--- config.mk ---
export PLATFORM = asap7
export DESIGN_NAME = seg_scan_ctrl
export DESIGN_NICKNAME = d
export VERILOG_FILES = /design/src/rtl/seg_scan_ctrl.sv
export SDC_FILE = /design/constraint.sdc
export NUM_CORES = 1
export LEC_CHECK = 0
export ABC_AREA = 1
export BUFFER_PORTS_ARGS = -buffer_cell BUFx2_ASAP7_75t_R
export CORE_UTILIZATION = 60
export CORNER = TC
export CTS_CLUSTER_DIAMETER = 15
export DETAILED_ROUTE_END_ITERATION = 12
export PLACE_DENSITY = 0.88
export SYNTH_ARGS = -nofsm -noshare
export SYNTH_HDL_FRONTEND = slang
export SYNTH_SLANG_ARGS = --single-unit
export TNS_END_PERCENT = 100
--- constraint.sdc ---
# times in ps, capacitances in fF
create_clock -name clk -period 440 [get_ports clk]
set_clock_uncertainty 15 [all_clocks]
set_input_delay 110 -clock clk [delete_from_list [all_inputs] [get_ports clk]]
set_output_delay 110 -clock clk [all_outputs]
set_load 0.5 [all_outputs]
--- src/rtl/seg_scan_ctrl.sv ---
// seg_scan_ctrl: four-digit multiplexed 7-segment scan controller.
// Scans one digit per slot of SCAN_DIV cycles and blanks the first DEAD_CYC
// cycles of each slot to hide ghosting. Leading zeros and non-BCD digits are
// suppressed. New data is staged and committed only at a frame boundary, so a
// frame never shows a mix of old and new digits. An optional blink mask
// alternates dark/lit every BLINK_FRAMES frames.
module seg_scan_ctrl #(
    parameter int unsigned SCAN_DIV     = 1000,
    parameter int unsigned DEAD_CYC     = 2,
    parameter int unsigned BLINK_FRAMES = 64
) (
    input  logic        clk,
    input  logic        rst,
    input  logic        load,
    input  logic [15:0] data_in,
    input  logic        blink_en,
    output logic [3:0]  dec_value,
    output logic        dec_en,
    output logic [3:0]  digit_sel,
    output logic        ack
);

    localparam int unsigned CNT_W = (SCAN_DIV > 1) ? $clog2(SCAN_DIV) : 1;

    typedef logic [CNT_W-1:0] cnt_t;

    localparam cnt_t       CNT_LAST   = cnt_t'(SCAN_DIV - 1);
    localparam cnt_t       DEAD_LIMIT = cnt_t'(DEAD_CYC);
    localparam logic [7:0] FRAME_LAST = 8'(BLINK_FRAMES - 1);

    // Registered state
    cnt_t        cnt_q,      cnt_d;
    logic [1:0]  idx_q,      idx_d;
    logic [15:0] shadow_q,   shadow_d;
    logic        pend_q,     pend_d;
    logic [15:0] pbuf_q,     pbuf_d;
    logic [7:0]  frame_q,    frame_d;
    logic        phase_q,    phase_d;
    logic        blink_q,    blink_d;
    logic        ack_q,      ack_d;

    logic        slot_end;
    logic        frame_bnd;

    assign slot_end  = (cnt_q == CNT_LAST);
    assign frame_bnd = slot_end && (idx_q == 2'd3);

    // Next-state: slot/digit scan, staged data commit, blink frame counting
    always_comb begin
        // NOTE: every signal gets a default first so no path leaves it unassigned (no latch).
        cnt_d    = slot_end ? '0 : cnt_q + cnt_t'(1);
        idx_d    = slot_end ? idx_q + 2'd1 : idx_q;
        shadow_d = shadow_q;
        pend_d   = pend_q;
        pbuf_d   = pbuf_q;
        frame_d  = frame_q;
        phase_d  = phase_q;
        blink_d  = blink_en;
        ack_d    = 1'b0;

        if (frame_bnd) begin
            // A load on the boundary itself bypasses the buffer and wins
            if (load) begin
                shadow_d = data_in;
                ack_d    = 1'b1;
            end else if (pend_q) begin
                shadow_d = pbuf_q;
                ack_d    = 1'b1;
            end
            pend_d = 1'b0;

            if (frame_q == FRAME_LAST) begin
                frame_d = '0;
                phase_d = ~phase_q;
            end else begin
                frame_d = frame_q + 8'd1;
            end
        end else if (load) begin
            // Last write before the boundary wins
            pbuf_d = data_in;
            pend_d = 1'b1;
        end
    end

    // State registers with synchronous reset
    always_ff @(posedge clk) begin
        // NOTE: sequential state uses non-blocking assignment so all registers update together.
        if (rst) begin
            // NOTE: shadow and pending buffer are plain registers, not memory, so they are reset too.
            cnt_q    <= '0;
            idx_q    <= '0;
            shadow_q <= '0;
            pend_q   <= 1'b0;
            pbuf_q   <= '0;
            frame_q  <= '0;
            phase_q  <= 1'b0;
            blink_q  <= 1'b0;
            ack_q    <= 1'b0;
        end else begin
            cnt_q    <= cnt_d;
            idx_q    <= idx_d;
            shadow_q <= shadow_d;
            pend_q   <= pend_d;
            pbuf_q   <= pbuf_d;
            frame_q  <= frame_d;
            phase_q  <= phase_d;
            blink_q  <= blink_d;
            ack_q    <= ack_d;
        end
    end

    logic [3:0]  cur_digit;
    logic [15:0] upper_digits;
    logic        lead_zero;
    logic        visible;

    // Display decode: purely from registered state, never from inputs
    always_comb begin
        cur_digit    = shadow_q[{idx_q, 2'b00} +: 4];
        upper_digits = shadow_q >> {idx_q, 2'b00};
        // Digit 0 always shows, so an all-zero value reads as a single "0"
        lead_zero    = (idx_q != 2'd0) && (upper_digits == 16'h0000);
        visible      = (cnt_q >= DEAD_LIMIT)
                    && (cur_digit <= 4'd9)
                    && !lead_zero
                    && !(blink_q && phase_q);

        dec_value = cur_digit;
        dec_en    = visible;
        digit_sel = visible ? (4'b0001 << idx_q) : 4'b0000;
        ack       = ack_q;
    end

endmodule

After elaboration in Yosys (flattened, before gate mapping)
Cells that the tools add are included.
- add/subtract/negate cells: 3
- magnitude comparators: 2
- equal/unequal tests: 3
- shifts and indexed selects: 3
- mux-type cells: 6
- bitwise gates (word level): 2
- reductions and logical operators: 17
- operator list (operator ; count):
    16-bit 2-to-1 mux ; 2
    16-bit zero test ; 1
    16-bit by 5-bit indexed part select with 4-bit output ; 1
    16-bit by 4-bit right shift with 16-bit output ; 1
    10-bit by 1-bit adder with 10-bit output (second input constant) ; 1
    10-bit == test (second input constant) ; 1
    10-bit by 2-bit greater-or-equal comparator with 1-bit output (second input constant) ; 1
    8-bit by 1-bit adder with 8-bit output (second input constant) ; 1
    8-bit by 6-bit == test with 1-bit output (second input constant) ; 1
    8-bit 2-to-1 mux ; 1
    1-bit logical AND ; 6
    2-bit AND reduction ; 3
    2-bit OR reduction ; 3
    4-bit <= comparator (second input constant) ; 1
    4-bit 2-to-1 mux ; 1
    2-bit nonzero test ; 2
    1-bit by 2-bit left shift with 4-bit output (first input constant) ; 1
    2-bit by 1-bit adder with 2-bit output (second input constant) ; 1
    2-bit == test (second input constant) ; 1
    1-bit zero test ; 2
    1-bit 2-to-1 mux ; 2
    1-bit NOT ; 2
- bits in registers: 56
- bits of input ports: 20
- output and inout bits: 10

Longest topological paths before layout
Gate-level depths: netlist (run 1).
- depth in word-level cells: 7
- depth in mapped cells: 9
- mapped depth without buffers: 8

Worst setup path after synthesis (run 1)
OpenSTA, ideal clock, no wires.
- kind: flip-flop to output port
- from: register idx_q[1]
- to: output digit_sel[1]
- arrival time: 231.6 ps
- setup slack: 83.4 ps
- stages on the path, launching flop included: 8
- path buffers: 0
- path through: DFFHQNx1 -> INVx1 -> NOR2x1 -> INVx1 -> NOR2x1 -> AOI211x1 -> OAI21x1 -> NOR3x1
- longest elaborated chain between the ends: 7
- elaborated cells between the ends (all ways): 12
- classes of those cells: 1 x order compare; 3 x shift; 1 x mux; 7 x reduce/logical
- RTL lines (what ; line ; text):
    start, declared ; 33 ; logic [1:0] idx_q, idx_d;
    start signal, assigned ; 101 ; idx_q <= idx_d;
    parallel branches: the longest is 6 deep, another holds 4-bit <= comparator ; - ;
    4-bit 2-to-1 mux * ; 130 ; digit_sel = visible ? (4'b0001 << idx_q) : 4'b0000;
    end, declared ; 19 ; output logic [3:0] digit_sel,
Mark *: on every way between the ends.

Worst setup path after layout (run 1)
- from: register idx_q[0]
- to: output digit_sel[1]
Same word-level chain as after synthesis.

==> flow_summary_export.csv, run 1 <==
group,metric,value,unit
yosys,ys_types,29,
setup_path,critPathRequiredTime,315,ps
yosys,avgSynthCellArea,0.129,sq um
detailed_routing,via_per_inst,6.51,
setup_path,cp.arrival,323,ps
global_route,grt_max_degree,46,
layout,design_area,48.1,sq um
min_path,min_path_type,"register to register",
sta,hold_viol,0,
sta,tns,-30.6,ps
detailed_routing,detail-route-antenna-nets,0,
yosys,ys_seq_area_share,37.5,%
yosys,synth.top_cell.area_share,37.5,%
floorplan,die_height,10.5,microns
layout,drive_gt1_share,21.4,%
yosys,syn_inst,337,
yosys,yosysTopAreaCell,"DFFHQNx1",
global_route,grt_pass1_vias,2625,
yosys,syn-num-nets,357,
clocking,cts_root_buffer,"BUFx2",
setup_path,startpoint_type,"register",
yosys,yosys_warnings,1,
sta,fin_crit_sh,102,%
yosys,synth_area_leaders,"DFFHQNx1 (37%), AOI21x1 (10%), AO21x1 (8.2%)",
global_route,grt_pass1_wl,1110,microns
clocking,clock_latency,61,ps
layout,fill_cells,380,
detailed_routing,wirelength,651,microns
global_route,gr-total-overflow,0,
yosys,async_flop_share,0,%
layout,diodes,0,
floorplan,core,71.0,sq um
detailed_routing,drtIter0Drc,46,
layout,fin_nets,388,
placement,dp_slack,40.0,ps
layout,syn_to_final_growth,10.4,%
sta,drv_slew,0,
clocking,cts_tree,"built",
layout,multiInputGateArea,24.3,sq um
detailed_routing,drc,0,
sta,setup_violations,5,
sta,rsz0062_at_grt,"yes",
yosys,synth-seq-cells,56,
sta,period_needed,448,ps
sta,fin_ws,-7.90,ps
yosys,syn_area,43.6,sq um
global_route,use_m3,14.6,%
yosys,synthTopCellsByCount,"DFFHQNx1 (56), AO21x1 (41), AOI21x1 (39), NOR2x1 (39), NAND2x1 (34)",
placement,place_congestion,0.557,
setup_path,worstPathMaxFanout,4,
sta,slew_headroom,52.6,%
detailed_routing,first_pass_iters,3,
clocking,clkTransAtPathRegs,53,ps
clocking,cts_made_buffers,5,
clocking,cts.sinks,56,
clocking,h-tree-depth,2,
global_route,grtUsageTotal,7.61,%
yosys,synth_most_common_cell,"DFFHQNx1",
global_route,grtUsagem2,18.2,%
run_status,outcome,"finished, violations left",
floorplan,num_rows,31,
detailed_routing,dr_total_vias,2807,
floorplan,start_util,61.4,%
sta,max_freq,2230,MHz
global_route,use_m4,2.46,%
floorplan,die_area,111,sq um
pwr,p_leak,0.0410,uW
pwr,power_density,5450,nW/um^2
placement,port_buffers,29,
yosys,ys.flop_type,"DFFHQNx1",
placement,place_inst,416,
setup_path,crit_path_end_kind,"primary output",
pwr,ir_drop,1690,uV
layout,seqCellArea,16.4,sq um
layout,layoutNonFillerInstCount,431,
clocking,cts_buffer_depth,2,
setup_path,critPathKind,"register to primary output",
floorplan,die_w,10.5,microns
detailed_routing,routedWlPerCell,1.51,microns
floorplan,ioPinCount,30,
global_route,busiest_layer,"M2",
sta,worst_pin_slew,152,ps
placement,dpl_cell_area,46.4,sq um
placement,dp_hpwl,493,microns
job,cap_violations,0,
run_status,violations,"negative setup slack",
## state kept, by name, indices dropped and copies added, names as in the netlist
name,count
blink_q,1
shadow_q,16
frame_q,8
pend_q,1
idx_q,2
cnt_q,10
ack,1
pbuf_q,16
phase_q,1
## worst max-delay path, cell delays in order, from the launching register on
cell and delay (ps):
DFFHQNx2 79, BUFx3 26, OR2x2 22, AO21x1 23, NAND2x1 16, NOR2x1 17, OAI21x1 22, BUFx6f 25
NOR3x1 11, BUFx3 20
## per-stage QoR
step | power, uW | hold slack [ps] | util [%]
6_report | 262 | 36.3 | 67.8
5_1_grt | 269 | 38.2 | 67.8
4_1_cts | 264 | 36.5 | 67.8
3_5_place_dp | 192 | 38.3 | 65.4
3_3_place_gp | 192 | 37.3 | 65.4
2_1_floorplan | 186 | 36.4 | -
## power by group
group	internal, uW	total [uW]	switching, uW
combinational	13.3	31.4	18.1
clock	27.0	75.9	48.8
sequential	152	155	2.53
total	193	262	69.5
## placed cells by master, fill, tap and decap left out
cell type	instances
AND2x2	8
AND3x1	16
AO21x1	41
AO221x1	1
AOI211x1	1
AOI21x1	39
AOI22x1	3
BUFx10	1
BUFx2	30
BUFx3	13
BUFx4f	1
BUFx6f	3
DFFHQNx1	54
DFFHQNx2	2
INVx1	26
INVx2	6
INVx6	1
NAND2x1	34
NAND2x2	1
NAND3x1	4
NAND3x2	2
NOR2x1	38
NOR2x2	5
NOR3x1	4
NOR3x2	1
OA21x2	1
OAI21x1	22
OAI22x1	1
OR2x2	1
OR3x1	4
OR4x1	2
XNOR2x2	3
## final cells by class
type | instances | area share (%)
clock buffer | 7 | 1.42
clock inverter | 1 | 0.242
inverter | 32 | 3.09
multi-input combinational | 232 | 50.4
sequential | 56 | 34.0
tap | 62 | 3.76
timing repair buffer | 41 | 7.06
## repair_timing
item,CTS,global route
endpoints found under the setup margin,5,5
setup buffers,7,0
hold buffers,0,0
pin swaps,1,2
gates resized for setup,9,0
cloned,0,0
## layer usage
metal  routed length, microns  vias up
M6                          0        0
M4                         46       17
M2                        283     1512
M5                         13        0
M7                          0        -
M1                          -     1172
M3                        308      106
## logic make-up after synthesis
kind of cell | Yosys count | synth area share [%]
buffers and inverters | 49 | 6.99
AOI/OAI and AO/OA | 109 | 26.9
and+or+nand+nor | 120 | 27.6
DFF | 56 | 37.5
xor gates and xnor gates | 3 | 1.10
## final timing paths
| check | from | slack [ps] | depth (start not counted) | endpoint |
|---|---|---|---|---|
| worst min-delay path | frame_q[3] | 36 | 1 | frame_q[3] |
| worst min register to register | frame_q[3] | 36 | 1 | frame_q[3] |
| worst max-delay path | idx_q[0] | -8 | 9 | digit_sel[1] |
| worst max register to register | cnt_q[6] | 92 | 6 | shadow_q[14] |
Power figures use the tool's default switching activity.
==> run 2, diff against run 1 <==
- clock period: 440 -> 490 ps (I/O delays scaled with it)
==> run 2 against run 1 <==
Net effect: the run now ends clean; non-clock buffer count down 8; sequential share of layout area increased by 0.60 points; flip-flop and latch count is the same; via count is 1.3% lower; final area shrank 1.7%; global-route usage about the same; register-to-register slack gained 54 ps; cell count down 1.9%; critical path type unchanged; highest routed layer unchanged.
==> flow_summary_export.csv, run 2 (synthesis results as in run 1) <==
group,metric,value,unit
layout,reg_top3,"pbuf_q (16), shadow_q (16), cnt_q (10)",
global_route,grtUsageTotal,7.59,%
detailed_routing,routedWlPerCell,1.54,microns
pwr,power_density,5150,nW/um^2
clocking,cts_root_buffer,"BUFx2",
clocking,holdBufCountCts,0,
clocking,cts_buffer_depth,2,
clocking,cts.sinks,56,
setup_path,crit_path_end_kind,"primary output",
sta,slew_headroom,46.9,%
detailed_routing,drtIter0Drc,60,
layout,fill_cells,395,
global_route,grt_pass1_wl,1110,microns
floorplan,ioPinCount,30,
setup_path,cp.arrival,341,ps
setup_path,startpoint_type,"register",
layout,drive_gt1_share,18.8,%
global_route,use_m3,14.4,%
floorplan,start_util,61.4,%
global_route,grt_max_degree,49,
layout,seqCellArea,16.4,sq um
layout,mostFrequentLayoutCell,"DFFHQNx1",
setup_path,slowest_delay,90,ps
setup_path,slowest_stage,"DFFHQNx2",
floorplan,die_w,10.5,microns
sta,period_needed,479,ps
global_route,gr-total-overflow,0,
setup_path,worstPathMaxFanout,8,
pwr,p_leak,0.0392,uW
layout,fin_util,66.6,%
clocking,cts_tree,"built",
setup_path,critPathMostFrequentCell,"NOR2x1",
clocking,clock_latency,60,ps
detailed_routing,detail-route-antenna-nets,0,
placement,port_buffers,29,
setup_path,critPathRequiredTime,353,ps
detailed_routing,first_pass_iters,3,
placement,dp_hpwl,500,microns
sta,fin_ws,11.5,ps
sta,setup_violations,0,
min_path,min_path_type,"register to register",
pwr,power,244,uW
layout,multiInputGateArea,24.2,sq um
job,cap_violations,0,
run_status,outcome,"finished, final reports clean",
global_route,grt_pass1_vias,2576,
detailed_routing,m2_length,278,microns
clocking,cts_made_buffers,5,
sta,max_freq,2090,MHz
sta,hold_viol,0,
detailed_routing,wirelength,652,microns
clocking,clkTransAtPathRegs,50,ps
clocking,h-tree-depth,2,
detailed_routing,dr_wl_m3,310,microns
setup_path,path_cells,"INVx1 -> NOR2x1 -> AOI22x1 -> NAND2x1 -> NOR2x1 -> INVx1 -> NOR2x1 -> NOR3x1 -> BUFx2",
detailed_routing,wl_m4,45,microns
setup_path,critPathKind,"register to primary output",
pwr,ir_drop,1500,uV
sta,worst_pin_slew,170,ps
detailed_routing,drc,0,
layout,diodes,0,
sta,drv_slew,0,
layout,final_cell_mix,"DFFHQNx1 (54), AO21x1 (41), NOR2x1 (39), AOI21x1 (39), BUFx2 (35)",
floorplan,die_area,111,sq um
layout,syn_to_final_growth,8.50,%
floorplan,num_rows,31,
sta,fin_crit_sh,97.7,%
floorplan,core,71.0,sq um
floorplan,die_height,10.5,microns
detailed_routing,dr_total_vias,2771,
global_route,grtUsagem2,18.6,%
global_route,use_m4,2.06,%
placement,dp_slack,76.8,ps
layout,fin_nets,380,
placement,place_congestion,0.558,
global_route,busiest_layer,"M2",
detailed_routing,via_per_inst,6.55,
## run 2: cell types whose count changed in the layout (fill, tap and decap cells not counted), sizes merged
cell	before	now
BUF	48	41
INV	33	32
## run 2: metrics by stage
| step | cell area [sq um] | setup TNS (ps) | std cells | hold WS (ps) |
|---|---|---|---|---|
| detailed placement | 46.1 | 0 | 413 | 38.7 |
| global placement | 46.1 | 0 | 413 | 37.9 |
| finish | 47.3 | 0 | 423 | 37.3 |
| global route | 47.3 | -2.59 | 423 | 39.9 |
| CTS | 47.1 | 0 | 421 | 37.5 |
| floorplan | 43.6 | 0 | 337 | 36.4 |
## run 2: metal layers
metal / vias up / share of wire, %
M3: 115 / 48
M4: 15 / 6.9
M5: 0 / 2.6
M1: 1155 / -
M6: 0 / 0
M2: 1486 / 43
M7: - / 0
## run 2: worst max-delay path, delay by kind of cell (launching register included)
kind            cells  cell delay [ps]
compound gates      1               20
buf+inv             3               68
flops               1               90
simple gates        5              104
## run 2: worst paths after layout
path	endpoint	slack, ps	from	cells past startpoint
worst max-delay path	digit_sel[2]	11	idx_q[0]	9
worst min-delay path	shadow_q[5]	37	shadow_q[5]	1
worst max register to register	shadow_q[7]	146	cnt_q[1]	6
worst min register to register	shadow_q[5]	37	shadow_q[5]	1
## run 2: final cells by class
cell class | count | area share, %
Clock buffer | 8 | 2.10
Inverter | 32 | 3.08
Multi-Input combinational cell | 232 | 51.2
Sequential cell | 56 | 34.6
Tap cell | 62 | 3.82
Timing Repair Buffer | 33 | 5.21
## run 2: timing repair
action	in CTS	in global routing
resized for setup	0	2
hold endpoints to repair	0	0
endpoints found under the setup margin	0	5
setup buffers	0	2
## run 2: report_power, final
| group | internal (uW) | total [uW] | switching (uW) | leakage (uW) |
|---|---|---|---|---|
| Clock | 36.3 | 77.7 | 41.3 | 0.00126 |
| Sequential | 137 | 139 | 2.28 | 0.0125 |
| Combinational | 10.9 | 26.8 | 15.8 | 0.0255 |
